[src/rtl/mac_accum_unsigned_pkg.sv]
// Shared unsigned fixed-point helpers: width math, MAC state encoding and
// a Q-format resize with fraction truncation and integer saturation.
package mac_accum_unsigned_pkg;

    localparam int FXP_MAXW = 128;

    typedef enum logic [0:0] {
        ACC = 1'b0,
        OUT = 1'b1
    } state_t;

    typedef struct packed {
        logic                ovf;
        logic [FXP_MAXW-1:0] data;
    } fxp_res_t;

    function automatic int clog2(input int n);
        int r;
        r = 1;
        for (int i = 1; i < 31; i++) begin
            if ((1 << i) < n) r = i + 1;
        end
        return r;
    endfunction

    // Value is Q(wi_in.wf_in) right-aligned in FXP_MAXW bits; the result is
    // Q(wi_out.wf_out) right-aligned, all ones when the integer part does not fit.
    function automatic fxp_res_t fxp_resize_sat(input logic [FXP_MAXW-1:0] val,
                                                input int wi_in, input int wf_in,
                                                input int wi_out, input int wf_out);
        logic [FXP_MAXW-1:0] frac_al;
        logic [FXP_MAXW-1:0] ipart;
        logic [FXP_MAXW-1:0] mask;
        fxp_res_t            r;
        mask  = (FXP_MAXW'(1) << (wi_out + wf_out)) - FXP_MAXW'(1);
        ipart = val >> wf_in;
        if (wf_out >= wf_in) frac_al = val << (wf_out - wf_in);
        else                 frac_al = val >> (wf_in - wf_out);
        r.ovf  = (ipart >> wi_out) != '0;
        r.data = r.ovf ? mask : (frac_al & mask);
        return r;
    endfunction

endpackage

[src/rtl/fxp_resize_sat_unsigned.sv]
// Combinational unsigned Q-format resize: truncate/pad fraction, saturate integer.
module fxp_resize_sat_unsigned
    import mac_accum_unsigned_pkg::*;
#(
    parameter int WII = 6,
    parameter int WIF = 46,
    parameter int WOI = 8,
    parameter int WOF = 24
) (
    input  logic [WII+WIF-1:0] din,
    output logic [WOI+WOF-1:0] dout,
    output logic               ovf
);

    localparam int WO = WOI + WOF;

    fxp_res_t              res;
    logic [FXP_MAXW-WO-1:0] unused_hi;

    always_comb begin
        res = fxp_resize_sat(FXP_MAXW'(din), WII, WIF, WOI, WOF);
    end

    assign dout      = res.data[WO-1:0];
    assign ovf       = res.ovf;
    assign unused_hi = res.data[FXP_MAXW-1:WO];

endmodule

[src/rtl/mac_accum_unsigned.sv]
// Accumulates N_TERMS unsigned products per result and emits the sum in
// Q(WIO.WFO). Handshakes: a transfer happens on a cycle where valid & ready.
module mac_accum_unsigned
    import mac_accum_unsigned_pkg::*;
#(
    parameter int WI      = 2,
    parameter int WF      = 46,
    parameter int N_TERMS = 16,
    parameter int WIO     = 8,
    parameter int WFO     = 24
) (
    input  logic                   CLK,
    input  logic                   RST,
    input  logic                   clr,
    input  logic [WI+WF-1:0]       in_data,
    input  logic                   in_valid,
    output logic                   in_ready,
    output logic [WIO+WFO-1:0]     out_data,
    output logic                   out_ovf,
    output logic                   out_valid,
    input  logic                   out_ready,
    output logic [clog2(N_TERMS)-1:0] term_cnt,
    output state_t                 dbg_state
);

    localparam int CW = clog2(N_TERMS);
    localparam int AW = WI + WF + CW;

    state_t                 state, state_nxt;
    logic [AW-1:0]          acc;
    logic [AW-1:0]          sum_nxt;
    logic [WIO+WFO-1:0]     fmt_data;
    logic                   fmt_ovf;
    logic                   beat;
    logic                   last;

    assign in_ready  = (state == ACC);
    assign out_valid = (state == OUT);
    assign dbg_state = state;
    assign beat      = in_valid & in_ready;
    assign last      = (term_cnt == CW'(N_TERMS - 1));
    assign sum_nxt   = acc + AW'(in_data);

    fxp_resize_sat_unsigned #(
        .WII (WI + CW),
        .WIF (WF),
        .WOI (WIO),
        .WOF (WFO)
    ) u_resize (
        .din  (sum_nxt),
        .dout (fmt_data),
        .ovf  (fmt_ovf)
    );

    always_comb begin
        state_nxt = state;
        if (clr) begin
            state_nxt = ACC;
        end else begin
            case (state)
                ACC:     if (beat && last) state_nxt = OUT;
                OUT:     if (out_ready)    state_nxt = ACC;
                default: state_nxt = ACC;
            endcase
        end
    end

    // The accumulator and counter are cleared on the closing beat, so they
    // already read zero while the result waits in OUT.
    always_ff @(posedge CLK or negedge RST) begin
        if (!RST) begin
            state    <= ACC;
            acc      <= '0;
            term_cnt <= '0;
            out_data <= '0;
            out_ovf  <= 1'b0;
        end else begin
            state <= state_nxt;
            if (clr) begin
                acc      <= '0;
                term_cnt <= '0;
            end else if (beat) begin
                if (last) begin
                    acc      <= '0;
                    term_cnt <= '0;
                    out_data <= fmt_data;
                    out_ovf  <= fmt_ovf;
                end else begin
                    acc      <= sum_nxt;
                    term_cnt <= term_cnt + CW'(1);
                end
            end
        end
    end

endmodule
[config.mk]
export PLATFORM = ihp-sg13g2
export DESIGN_NAME = mac_accum_unsigned
export DESIGN_NICKNAME = d
export VERILOG_FILES = /design/src/rtl/mac_accum_unsigned_pkg.sv /design/src/rtl/fxp_resize_sat_unsigned.sv /design/src/rtl/mac_accum_unsigned.sv
export SDC_FILE = /design/constraint.sdc
export NUM_CORES = 1
export LEC_CHECK = 0
export CORE_MARGIN = 24
export CORE_UTILIZATION = 35
export DETAILED_ROUTE_END_ITERATION = 10
export DONT_BUFFER_PORTS = 1
export PLACE_DENSITY = 0.63
export SLEW_MARGIN = 20
export SYNTH_ARGS = -nofsm -noshare
export SYNTH_HDL_FRONTEND = slang
export SYNTH_SLANG_ARGS = --single-unit
[constraint.sdc]
create_clock -name CLK -period 2.6 [get_ports CLK]
set_clock_uncertainty 0.1 [all_clocks]
set_input_delay 0.39 -clock CLK [delete_from_list [all_inputs] [get_ports CLK]]
set_output_delay 0.39 -clock CLK [all_outputs]
set_load 0.01 [all_outputs]
==> results.cfg, run 1 <==
[floorplanning]
ios = 93
tap_cells = 0
die_x_um = 235.1
die_h_um = 235.1
num_rows = 48
dieArea_um2 = 55270
start_util_pct = 36.17
core_um2 = 33880

[logic_synthesis]
synth_seq_cells = 87
synth_cell_types = 35
syn_inst = 911
synth_warnings = 1
ys_seq_area_share_pct = 34.79
syn_area_um2 = 12250
postSynthAreaPerCell_um2 = 13.45

[route]
avgRoutedWirePerCell_um = 26.74
routed_via_density = 6.224
drcViolationCount = 0
ant_nets = 0
num_vias = 5857
drt_iter0_markers = 222
firstDrtPassIters = 4
wl_um = 25170

[sta]
finalHoldViolations = 0
fin_crit_sh_pct = 96.88
setup_violations = 0
finalCriticalPeriod_ns = 2.519
hold-worst-slack_ns = 0.04406
slew_violations = 0
fin_tns_setup_ns = 0
rsz0062_at_grt = yes
fmax_ghz = 0.3970
drv_fanout = 1
worstMarginPinSlew_ns = 0.6603
max_slew_margin_pct = 73.66

[final_layout]
fill_cells = 2177
antenna_cells = 0
area_delta_synth_final_pct = 5.583
nets = 987
final-seq-area_um2 = 4267
post-route-util_pct = 38.19
final_cells = 941
drive_gt1_share_pct = 4.463
multi_input_area_um2 = 6866

[power]
p_leak_nw = 1366
ir_worst_vdd_uv = 56940
total_power_mw = 4.072
p_per_area_nw_per_um2 = 314.8

[placed_design]
place.gp.congestion = 0.5274
hpwl_um = 19610
placedCellCount = 902
portBuffers = 0

[clocking]
clk_pin_slew_ns = 0.03
cts-root-buf = buf_8
postCtsHoldBufs = 0
cts_buffer_depth = 2
cts_sinks = 87
cts.htree.levels = 4
cts_tree = done
clock_latency_ns = 0.30
cts-buffers-inserted = 17

[grt]
track_usage_pct = 6.059
grt_pass1_wl_um = 38250
grt_antenna_before_repair = 0
grt_pass1_vias = 5759
globalRouteOverflowTotal = 0
grt_max_degree = 88

[run]
drv_cap = 0

[worst_setup_path]
crit_arrival_ns = 2.58
worstPathCellList = a22oi_1 > o21ai_1 > o21ai_1 > a221oi_1 > buf_2 > o21ai_1 > o21ai_1 > o21ai_1 > a221oi_1 > buf_2 > a221oi_1 > nor4_2 > a21oi_2 > o21ai_1 > o21ai_1 > xor2_1 > xor2_1 > o21ai_1
crit_type = register to register
slowest_delay_ns = 0.20
crit_path_top_delay_cell = dfrbpq_2
crit_required_ns = 2.66
crit_top_cell = o21ai_1
crit_path_max_fanout = 4
crit_path_start_kind = register
worstSetupEndpointType = register

[min_path]
worstHoldPathType = input pin to register

[status]
status = complete, but fails checks
violations = max-fanout violations
[layout by cell type, fill, tap and decap left out, drive strengths merged]
master	instances
and4	2
xor2	41
nor3	24
a221oi	12
o21ai	148
nand3b	3
nor4	7
nand3	17
inv	53
a21o	31
buf	114
mux2	1
dfrbpq	87
a22oi	17
and2	21
nor2	76
or3	16
and3	6
xnor2	64
tielo	3
nand4	4
nand2b	10
a21oi	55
nand2	107
or4	1
or2	14
nor2b	7
[cells in the mapped netlist]
master,number,area [um2]
buf_8,8,188.7
a221oi_1,12,174.2
or2_1,12,108.9
nand3_1,17,154.2
a22oi_1,17,184.4
xnor2_1,64,929.0
tielo,1,7.258
nand3b_1,3,38.10
and2_1,21,190.5
and3_1,6,76.20
or4_1,1,14.52
o21ai_1,148,1343
buf_4,13,188.7
a21oi_1,54,489.9
and4_1,2,29.03
nand2b_1,10,90.72
nand4_1,4,43.55
nor4_2,1,21.77
or3_2,1,14.52
or2_2,2,21.77
dlygate4sd2_1,2,29.03
buf_1,72,522.5
nor2_1,75,544.3
a21o_1,31,393.7
xor2_1,41,595.1
nor2b_1,7,63.50
nor3_1,24,217.7
or3_1,15,190.5
a21oi_2,1,14.52
dfrbpq_1,87,4262
inv_1,44,239.5
mux2_1,1,18.14
nor4_1,6,65.32
nor2_2,1,10.89
nand2_1,107,776.6
[registers in the layout, indices dropped and copies added, names as in the netlist]
name / count
dbg_state: 1
term_cnt: 4
out_data: 30
acc: 52
[final timing paths]
check	from	endpoint	slack, ns	depth (start not counted)
min in group asynchronous	RST	dbg_state$_DFF_PN0_	0.11	0
worst min register to register	acc[1]$_DFFE_PN0P_	acc[1]$_DFFE_PN0P_	0.20	1
worst min-delay path	clr	term_cnt[3]$_DFFE_PN0P_	0.04	1
worst max register to register	acc[1]$_DFFE_PN0P_	out_data[25]$_DFFE_PN0P_	0.08	18
max in group asynchronous	RST	acc[28]$_DFFE_PN0P_	2.23	0
worst max-delay path	acc[1]$_DFFE_PN0P_	out_data[25]$_DFFE_PN0P_	0.08	18
[power by group]
group,total (mW),switching [mW],internal (mW)
Sequential,2.02,0.0807,1.94
Clock,1.38,0.445,0.931
Combinational,0.677,0.376,0.301
Total,4.07,0.901,3.17
[critical path: cells and delay by family, from the launching register on]
| family | cells | cell delay [ns] |
|---|---|---|
| buffers and inverters | 2 | 0.24 |
| DFF | 1 | 0.20 |
| and+or+nand+nor | 1 | 0.19 |
| xor gates and xnor gates | 2 | 0.26 |
| AOI/OAI and AO/OA | 13 | 1.38 |
[layout make-up]
type	count	share of cell area, %
Multi-Input combinational cell	684	53.07
Inverter	44	1.851
Timing Repair Buffer	97	5.750
Clock inverter	9	0.3787
Sequential cell	87	32.99
Tie cell	3	0.1683
Clock buffer	17	5.792
[through the flow]
step | cell area [um2] | setup slack, ns
after floorplan | 12310 | -0.03330
after global placement | 11990 | -0.06027
after detailed placement | 11990 | -0.1577
after CTS | 12850 | -0.003340
after global routing | 12940 | -0.1827
final | 12940 | 0.08108
[layer usage]
metal / track usage (%) / up-vias / wire length, um
Metal1: - / 3149 / -
Metal2: 13.79 / 2632 / 12650
Metal3: 10.73 / 76 / 12150
Metal4: 0 / 0 / 370
Metal5: 0 / - / 0
[cell families (layout without fill, tap and decap cells)]
group | Yosys count | count (layout) | synth area share [%]
buffers and inverters | 139 | 167 | 9.537
other | 1 | 3 | 0.05924
and+or+nand+nor | 315 | 315 | 21.81
muxes | 1 | 1 | 0.1481
AOI/OAI and AO/OA | 263 | 263 | 21.22
xor gates and xnor gates | 105 | 105 | 12.44
DFF | 87 | 87 | 34.79
[repair_timing]
item / 4_1_cts / 5_1_grt
setup endpoints to repair: 5 / 22
gates resized for setup: 2 / 8
setup buffers: 7 / 9
pin swaps: 8 / 18
(Power assumes the default switching activity.)
==> run 2: changes to the inputs <==
--- a/config.mk
+++ b/config.mk
@@ -6,10 +6,10 @@
 export NUM_CORES = 1
 export LEC_CHECK = 0
 export CORE_MARGIN = 24
-export CORE_UTILIZATION = 35
+export CORE_UTILIZATION = 50
 export DETAILED_ROUTE_END_ITERATION = 10
 export DONT_BUFFER_PORTS = 1
-export PLACE_DENSITY = 0.63
+export PLACE_DENSITY = 0.81
 export SLEW_MARGIN = 20
 export SYNTH_ARGS = -nofsm -noshare
 export SYNTH_HDL_FRONTEND = slang
==> results.cfg, run 2 (synthesized netlist as in run 1, its figures left out) <==
[sta]
rsz0062_at_grt = yes
hold-worst-slack_ns = 0.04421
fin_crit_sh_pct = 99.67
finalCriticalPeriod_ns = 2.591
fin_ws_ns = 0.008511
worstMarginPinSlew_ns = 0.5055
max_slew_margin_pct = 79.84
finalHoldViolations = 0
slew_violations = 0
setup_violations = 0
drv_fanout = 1
fmax_ghz = 0.3859

[route]
ant_nets = 0
num_vias = 5898
drcViolationCount = 0
wl_um = 24230
drt_iter0_markers = 303
firstDrtPassIters = 4
avgRoutedWirePerCell_um = 25.86
routed_via_density = 6.295

[worst_setup_path]
crit_required_ns = 2.67
crit_family = compound AO/OA/AOI/OAI gates
worstPathCellList = xnor2_1 > nor4_2 > nand3_1 > a221oi_1 > o21ai_1 > buf_2 > o21ai_1 > o21ai_1 > a221oi_1 > buf_2 > a221oi_1 > nor4_2 > a21oi_2 > o21ai_1 > o21ai_1 > xor2_1 > xor2_1 > o21ai_1
worstSetupEndpointType = register
crit_path_max_fanout = 3
crit_top_cell = o21ai_1
crit_buf_inv = 2
slowest_delay_ns = 0.20
crit_arrival_ns = 2.66
crit_path_top_delay_cell = dfrbpq_2
crit_path_start_kind = register
crit_type = register to register

[clocking]
cts_buffer_depth = 2
clk_pin_slew_ns = 0.03
cts_tree = done
cts_sinks = 87
cts.htree.levels = 4
cts-root-buf = buf_8
cts-buffers-inserted = 17
clock_latency_ns = 0.30
postCtsHoldBufs = 0

[floorplanning]
start_util_pct = 51.79
ios = 93
die_x_um = 204.5
die_h_um = 204.5
tap_cells = 0
core_um2 = 23660
num_rows = 40
dieArea_um2 = 41840

[power]
p_per_area_nw_per_um2 = 316.0
ir_worst_vdd_uv = 6950
total_power_mw = 4.087
p_leak_nw = 735.0

[grt]
grt_pass1_vias = 5761
track_usage_pct = 7.707
grt_pass1_wl_um = 37370
grt_max_degree = 88
globalRouteOverflowTotal = 0
grt_antenna_before_repair = 0

[status]
status = complete, but fails checks
violations = max-fanout violations

[final_layout]
stdcell_area_um2 = 12930
fill_cells = 1348
drive_gt1_share_pct = 5.656
top_register = acc
largest_register_ffs = 52
area_delta_synth_final_pct = 5.538
antenna_cells = 0
nets = 983
final-seq-area_um2 = 4271
final_cells = 937
reg_top3 = acc: 52 flops, out_data: 30 flops, term_cnt: 4 flops
multi_input_area_um2 = 6898
final_cell_mix = o21ai_1, nand2_1, dfrbpq_1
final_common_cell = o21ai_1

[placed_design]
dp_slack_ns = -0.1456
placedCellCount = 888
dpl_cell_area_um2 = 11880
portBuffers = 0
hpwl_um = 18370
place.gp.congestion = 0.5350

[min_path]
worstHoldPathType = input pin to register

[run]
drv_cap = 0
==> run 2: changes by cell type in the layout (fill, tap and decap cells not counted), sizes merged <==
| cell | delta |
|---|---|
| buf | -4 |
==> run 2: worst paths after layout <==
| kind | start | endpoint | slack, ns | depth (start not counted) |
|---|---|---|---|---|
| setup reg to reg | acc[12]$_DFFE_PN0P_ | out_data[25]$_DFFE_PN0P_ | 0.009 | 18 |
| hold / removal | clr | term_cnt[2]$_DFFE_PN0P_ | 0.04 | 1 |
| setup / recovery | acc[12]$_DFFE_PN0P_ | out_data[25]$_DFFE_PN0P_ | 0.009 | 18 |
| min in group asynchronous | RST | out_data[11]$_DFFE_PN0P_ | 0.10 | 0 |
| hold reg to reg | acc[1]$_DFFE_PN0P_ | acc[1]$_DFFE_PN0P_ | 0.19 | 1 |
| max in group asynchronous | RST | term_cnt[2]$_DFFE_PN0P_ | 2.22 | 0 |
==> run 2: metrics by stage <==
| stage | utilization [%] | TNS, ns |
|---|---|---|
| floorplan | - | -0.06168 |
| global placement | 50.22 | -0.06892 |
| detailed placement | 50.22 | -0.8320 |
| CTS | 54.04 | -0.1150 |
| global route | 54.65 | -0.6707 |
| finish | 54.65 | 0 |
==> run 2: timing repair <==
action | in CTS | in global routing
endpoints found under the hold margin | 0 | 0
endpoints found under the setup margin | 3 | 27
resized for setup | 5 | 15
setup buffers | 13 | 15
pin swaps | 17 | 37
==> run 2: area by class of cell <==
class | count | share of cell area, %
Tie cell | 3 | 0.1684
Clock buffer | 17 | 5.795
Multi-Input combinational cell | 684 | 53.35
Timing Repair Buffer | 93 | 5.430
Clock inverter | 9 | 0.3788
Sequential cell | 87 | 33.03
Inverter | 44 | 1.852
==> run 2: routing by layer <==
| metal | routed length (um) | vias to the layer above | track usage (%) |
|---|---|---|---|
| Metal5 | 0 | - | 0 |
| Metal4 | 466 | 0 | 0 |
| Metal3 | 10710 | 93 | 12.23 |
| Metal2 | 13050 | 2655 | 19.36 |
| Metal1 | - | 3150 | - |
==> run 2: power by group <==
part	internal, mW	total, mW	switching (mW)
clock	0.932	1.38	0.444
combinational	0.303	0.689	0.386
sequential	1.94	2.02	0.0831
total	3.17	4.09	0.913
==> run 3: changes to the inputs <==
--- a/config.mk
+++ b/config.mk
@@ -10,7 +10,9 @@
 export DETAILED_ROUTE_END_ITERATION = 10
 export DONT_BUFFER_PORTS = 1
 export PLACE_DENSITY = 0.81
+export REMOVE_ABC_BUFFERS = 1
 export SLEW_MARGIN = 20
 export SYNTH_ARGS = -nofsm -noshare
 export SYNTH_HDL_FRONTEND = slang
+export SYNTH_HIERARCHICAL = 1
 export SYNTH_SLANG_ARGS = --single-unit
==> results.cfg, run 3 <==
[status]
status = complete, but fails checks
violations = max-fanout violations

[sta]
hold-worst-slack_ns = 0.04128
setup_violations = 0
worstMarginPinSlew_ns = 0.3737
fin_crit_sh_pct = 93.81
finalHoldViolations = 0
rsz0062_at_grt = yes
fin_tns_setup_ns = 0
drv_fanout = 1
max_slew_margin_pct = 85.09
slew_violations = 0
fmax_ghz = 0.4100
finalCriticalPeriod_ns = 2.439

[final_layout]
fill_cells = 1429
post-route-util_pct = 52.26
largest_register_ffs = 52
top_register = acc
area_delta_synth_final_pct = 0.7033
drive_gt1_share_pct = 3.547
stdcell_area_um2 = 12980
final_common_cell = o21ai_1
final_cell_mix = o21ai_1, dfrbpq_1, xnor2_1
antenna_cells = 0
final-seq-area_um2 = 4409
multi_input_area_um2 = 7140
reg_top3 = acc: 52 flops, out_data: 32 flops, term_cnt: 4 flops
nets = 923

[power]
p_per_area_nw_per_um2 = 330.4
total_power_mw = 4.290
ir_worst_vdd_uv = 3586
p_leak_nw = 805.2

[route]
drt_iter0_markers = 314
num_vias = 5697
wl_um = 23740
drcViolationCount = 0
routed_via_density = 6.518
ant_nets = 0
firstDrtPassIters = 4
avgRoutedWirePerCell_um = 27.16

[grt]
grt_pass1_wl_um = 36940
grt_antenna_before_repair = 0
track_usage_pct = 7.417
globalRouteOverflowTotal = 0
metal3_usage_pct = 12.53
top_usage_layer = Metal2
metal4_usage_pct = 0.3279
grt_max_degree = 91
grt_pass1_vias = 5704
use_metal2_pct = 17.34

[placed_design]
portBuffers = 0
place.gp.congestion = 0.5219
hpwl_um = 18400
dpl_cell_area_um2 = 12180

[worst_setup_path]
rrSetupSlack_ns = 0.16
crit_path_top_delay_cell = dfrbpq_1
worstPathCellList = xor2_1 > inv_1 > nor4_2 > and4_1 > and2_1 > nand4_1 > a221oi_1 > nor2b_1 > o21ai_1 > buf_2 > a21oi_2 > a21oi_2 > nand4_1 > a21o_1 > a21o_1
crit_arrival_ns = 2.53
slowest_delay_ns = 0.22
crit_required_ns = 2.69
worstSetupEndpointType = register
crit_path_start_kind = register
endpoint = acc[51]$_DFFE_PN0P_
r2r_start = acc[33]$_DFFE_PN0P_
r2r_end = acc[51]$_DFFE_PN0P_
crit_type = register to register
reg2reg_depth = 15
startpoint = acc[33]$_DFFE_PN0P_
crit_path_max_fanout = 6

[logic_synthesis]
syn_area_um2 = 12890
postSynthAreaPerCell_um2 = 13.97
synth_warnings = 4
syn_inst = 923

[floorplanning]
ios = 93
core_um2 = 24850
dieArea_um2 = 43510
start_util_pct = 51.89
tap_cells = 0
die_h_um = 208.6
die_x_um = 208.6
num_rows = 41

[clocking]
cts-buffers-inserted = 17
cts_buffer_depth = 2
cts_tree = done
clock_latency_ns = 0.30
postCtsHoldBufs = 0
cts_sinks = 90
clk_pin_slew_ns = 0.03
cts.htree.levels = 4
cts-root-buf = buf_8

[run]
drv_cap = 0

[min_path]
worstHoldPathType = input pin to register
hold_start = clr
## run 3: power by group
group,switching [mW],total [mW],internal [mW]
clock,0.439,1.37,0.928
sequential,0.103,2.13,2.02
combinational,0.445,0.796,0.351
total,0.987,4.29,3.30
## run 3: critical path, delay by kind of cell (launching register included)
| family | cells | cell delay (ns) |
|---|---|---|
| AND/OR/NAND/NOR | 6 | 0.92 |
| AO/OA/AOI/OAI | 6 | 0.71 |
| flip-flops | 1 | 0.22 |
| buffers and inverters | 2 | 0.19 |
| XOR/XNOR | 1 | 0.16 |
## run 3: layer usage
| layer | routed length [um] | vias to the layer above |
|---|---|---|
| Metal2 | 11920 | 2535 |
| Metal1 | - | 3025 |
| Metal5 | 1 | - |
| Metal4 | 713 | 2 |
| Metal3 | 11110 | 135 |
## run 3: how the worst min path moves through the flow
stage	to	slack (ns)	cells past startpoint
final	term_cnt[0]$_DFFE_PN0P_	0.04	1
after detailed placement	acc[51]$_DFFE_PN0P_	0.23	1
after global placement	acc[51]$_DFFE_PN0P_	0.22	1
after floorplan	acc[40]$_DFFE_PN0P_	0.21	2
after global routing	term_cnt[2]$_DFFE_PN0P_	0.007	1
after CTS	term_cnt[2]$_DFFE_PN0P_	0.02	1
## run 3: what timing repair did
item | 4_1_cts | 5_1_grt
gates resized for setup | 0 | 2
setup buffers | 0 | 1
setup endpoints to repair | 0 | 9
## run 3: stage by stage
step / instances / setup slack [ns]
after detailed placement: 850 / 0.01112
after global routing: 874 / -0.02357
after CTS: 873 / 0.1277
after floorplan: 807 / -0.3992
after global placement: 850 / 0.04564
final: 874 / 0.1609
## run 3: final cells by class
class / count / area share, %
tie: 3 / 0.1677
sequential: 90 / 33.96
clock buffer: 17 / 5.771
timing repair buffer: 44 / 2.599
multi-input combinational: 660 / 54.99
inverter: 54 / 2.264
clock inverter: 6 / 0.2515
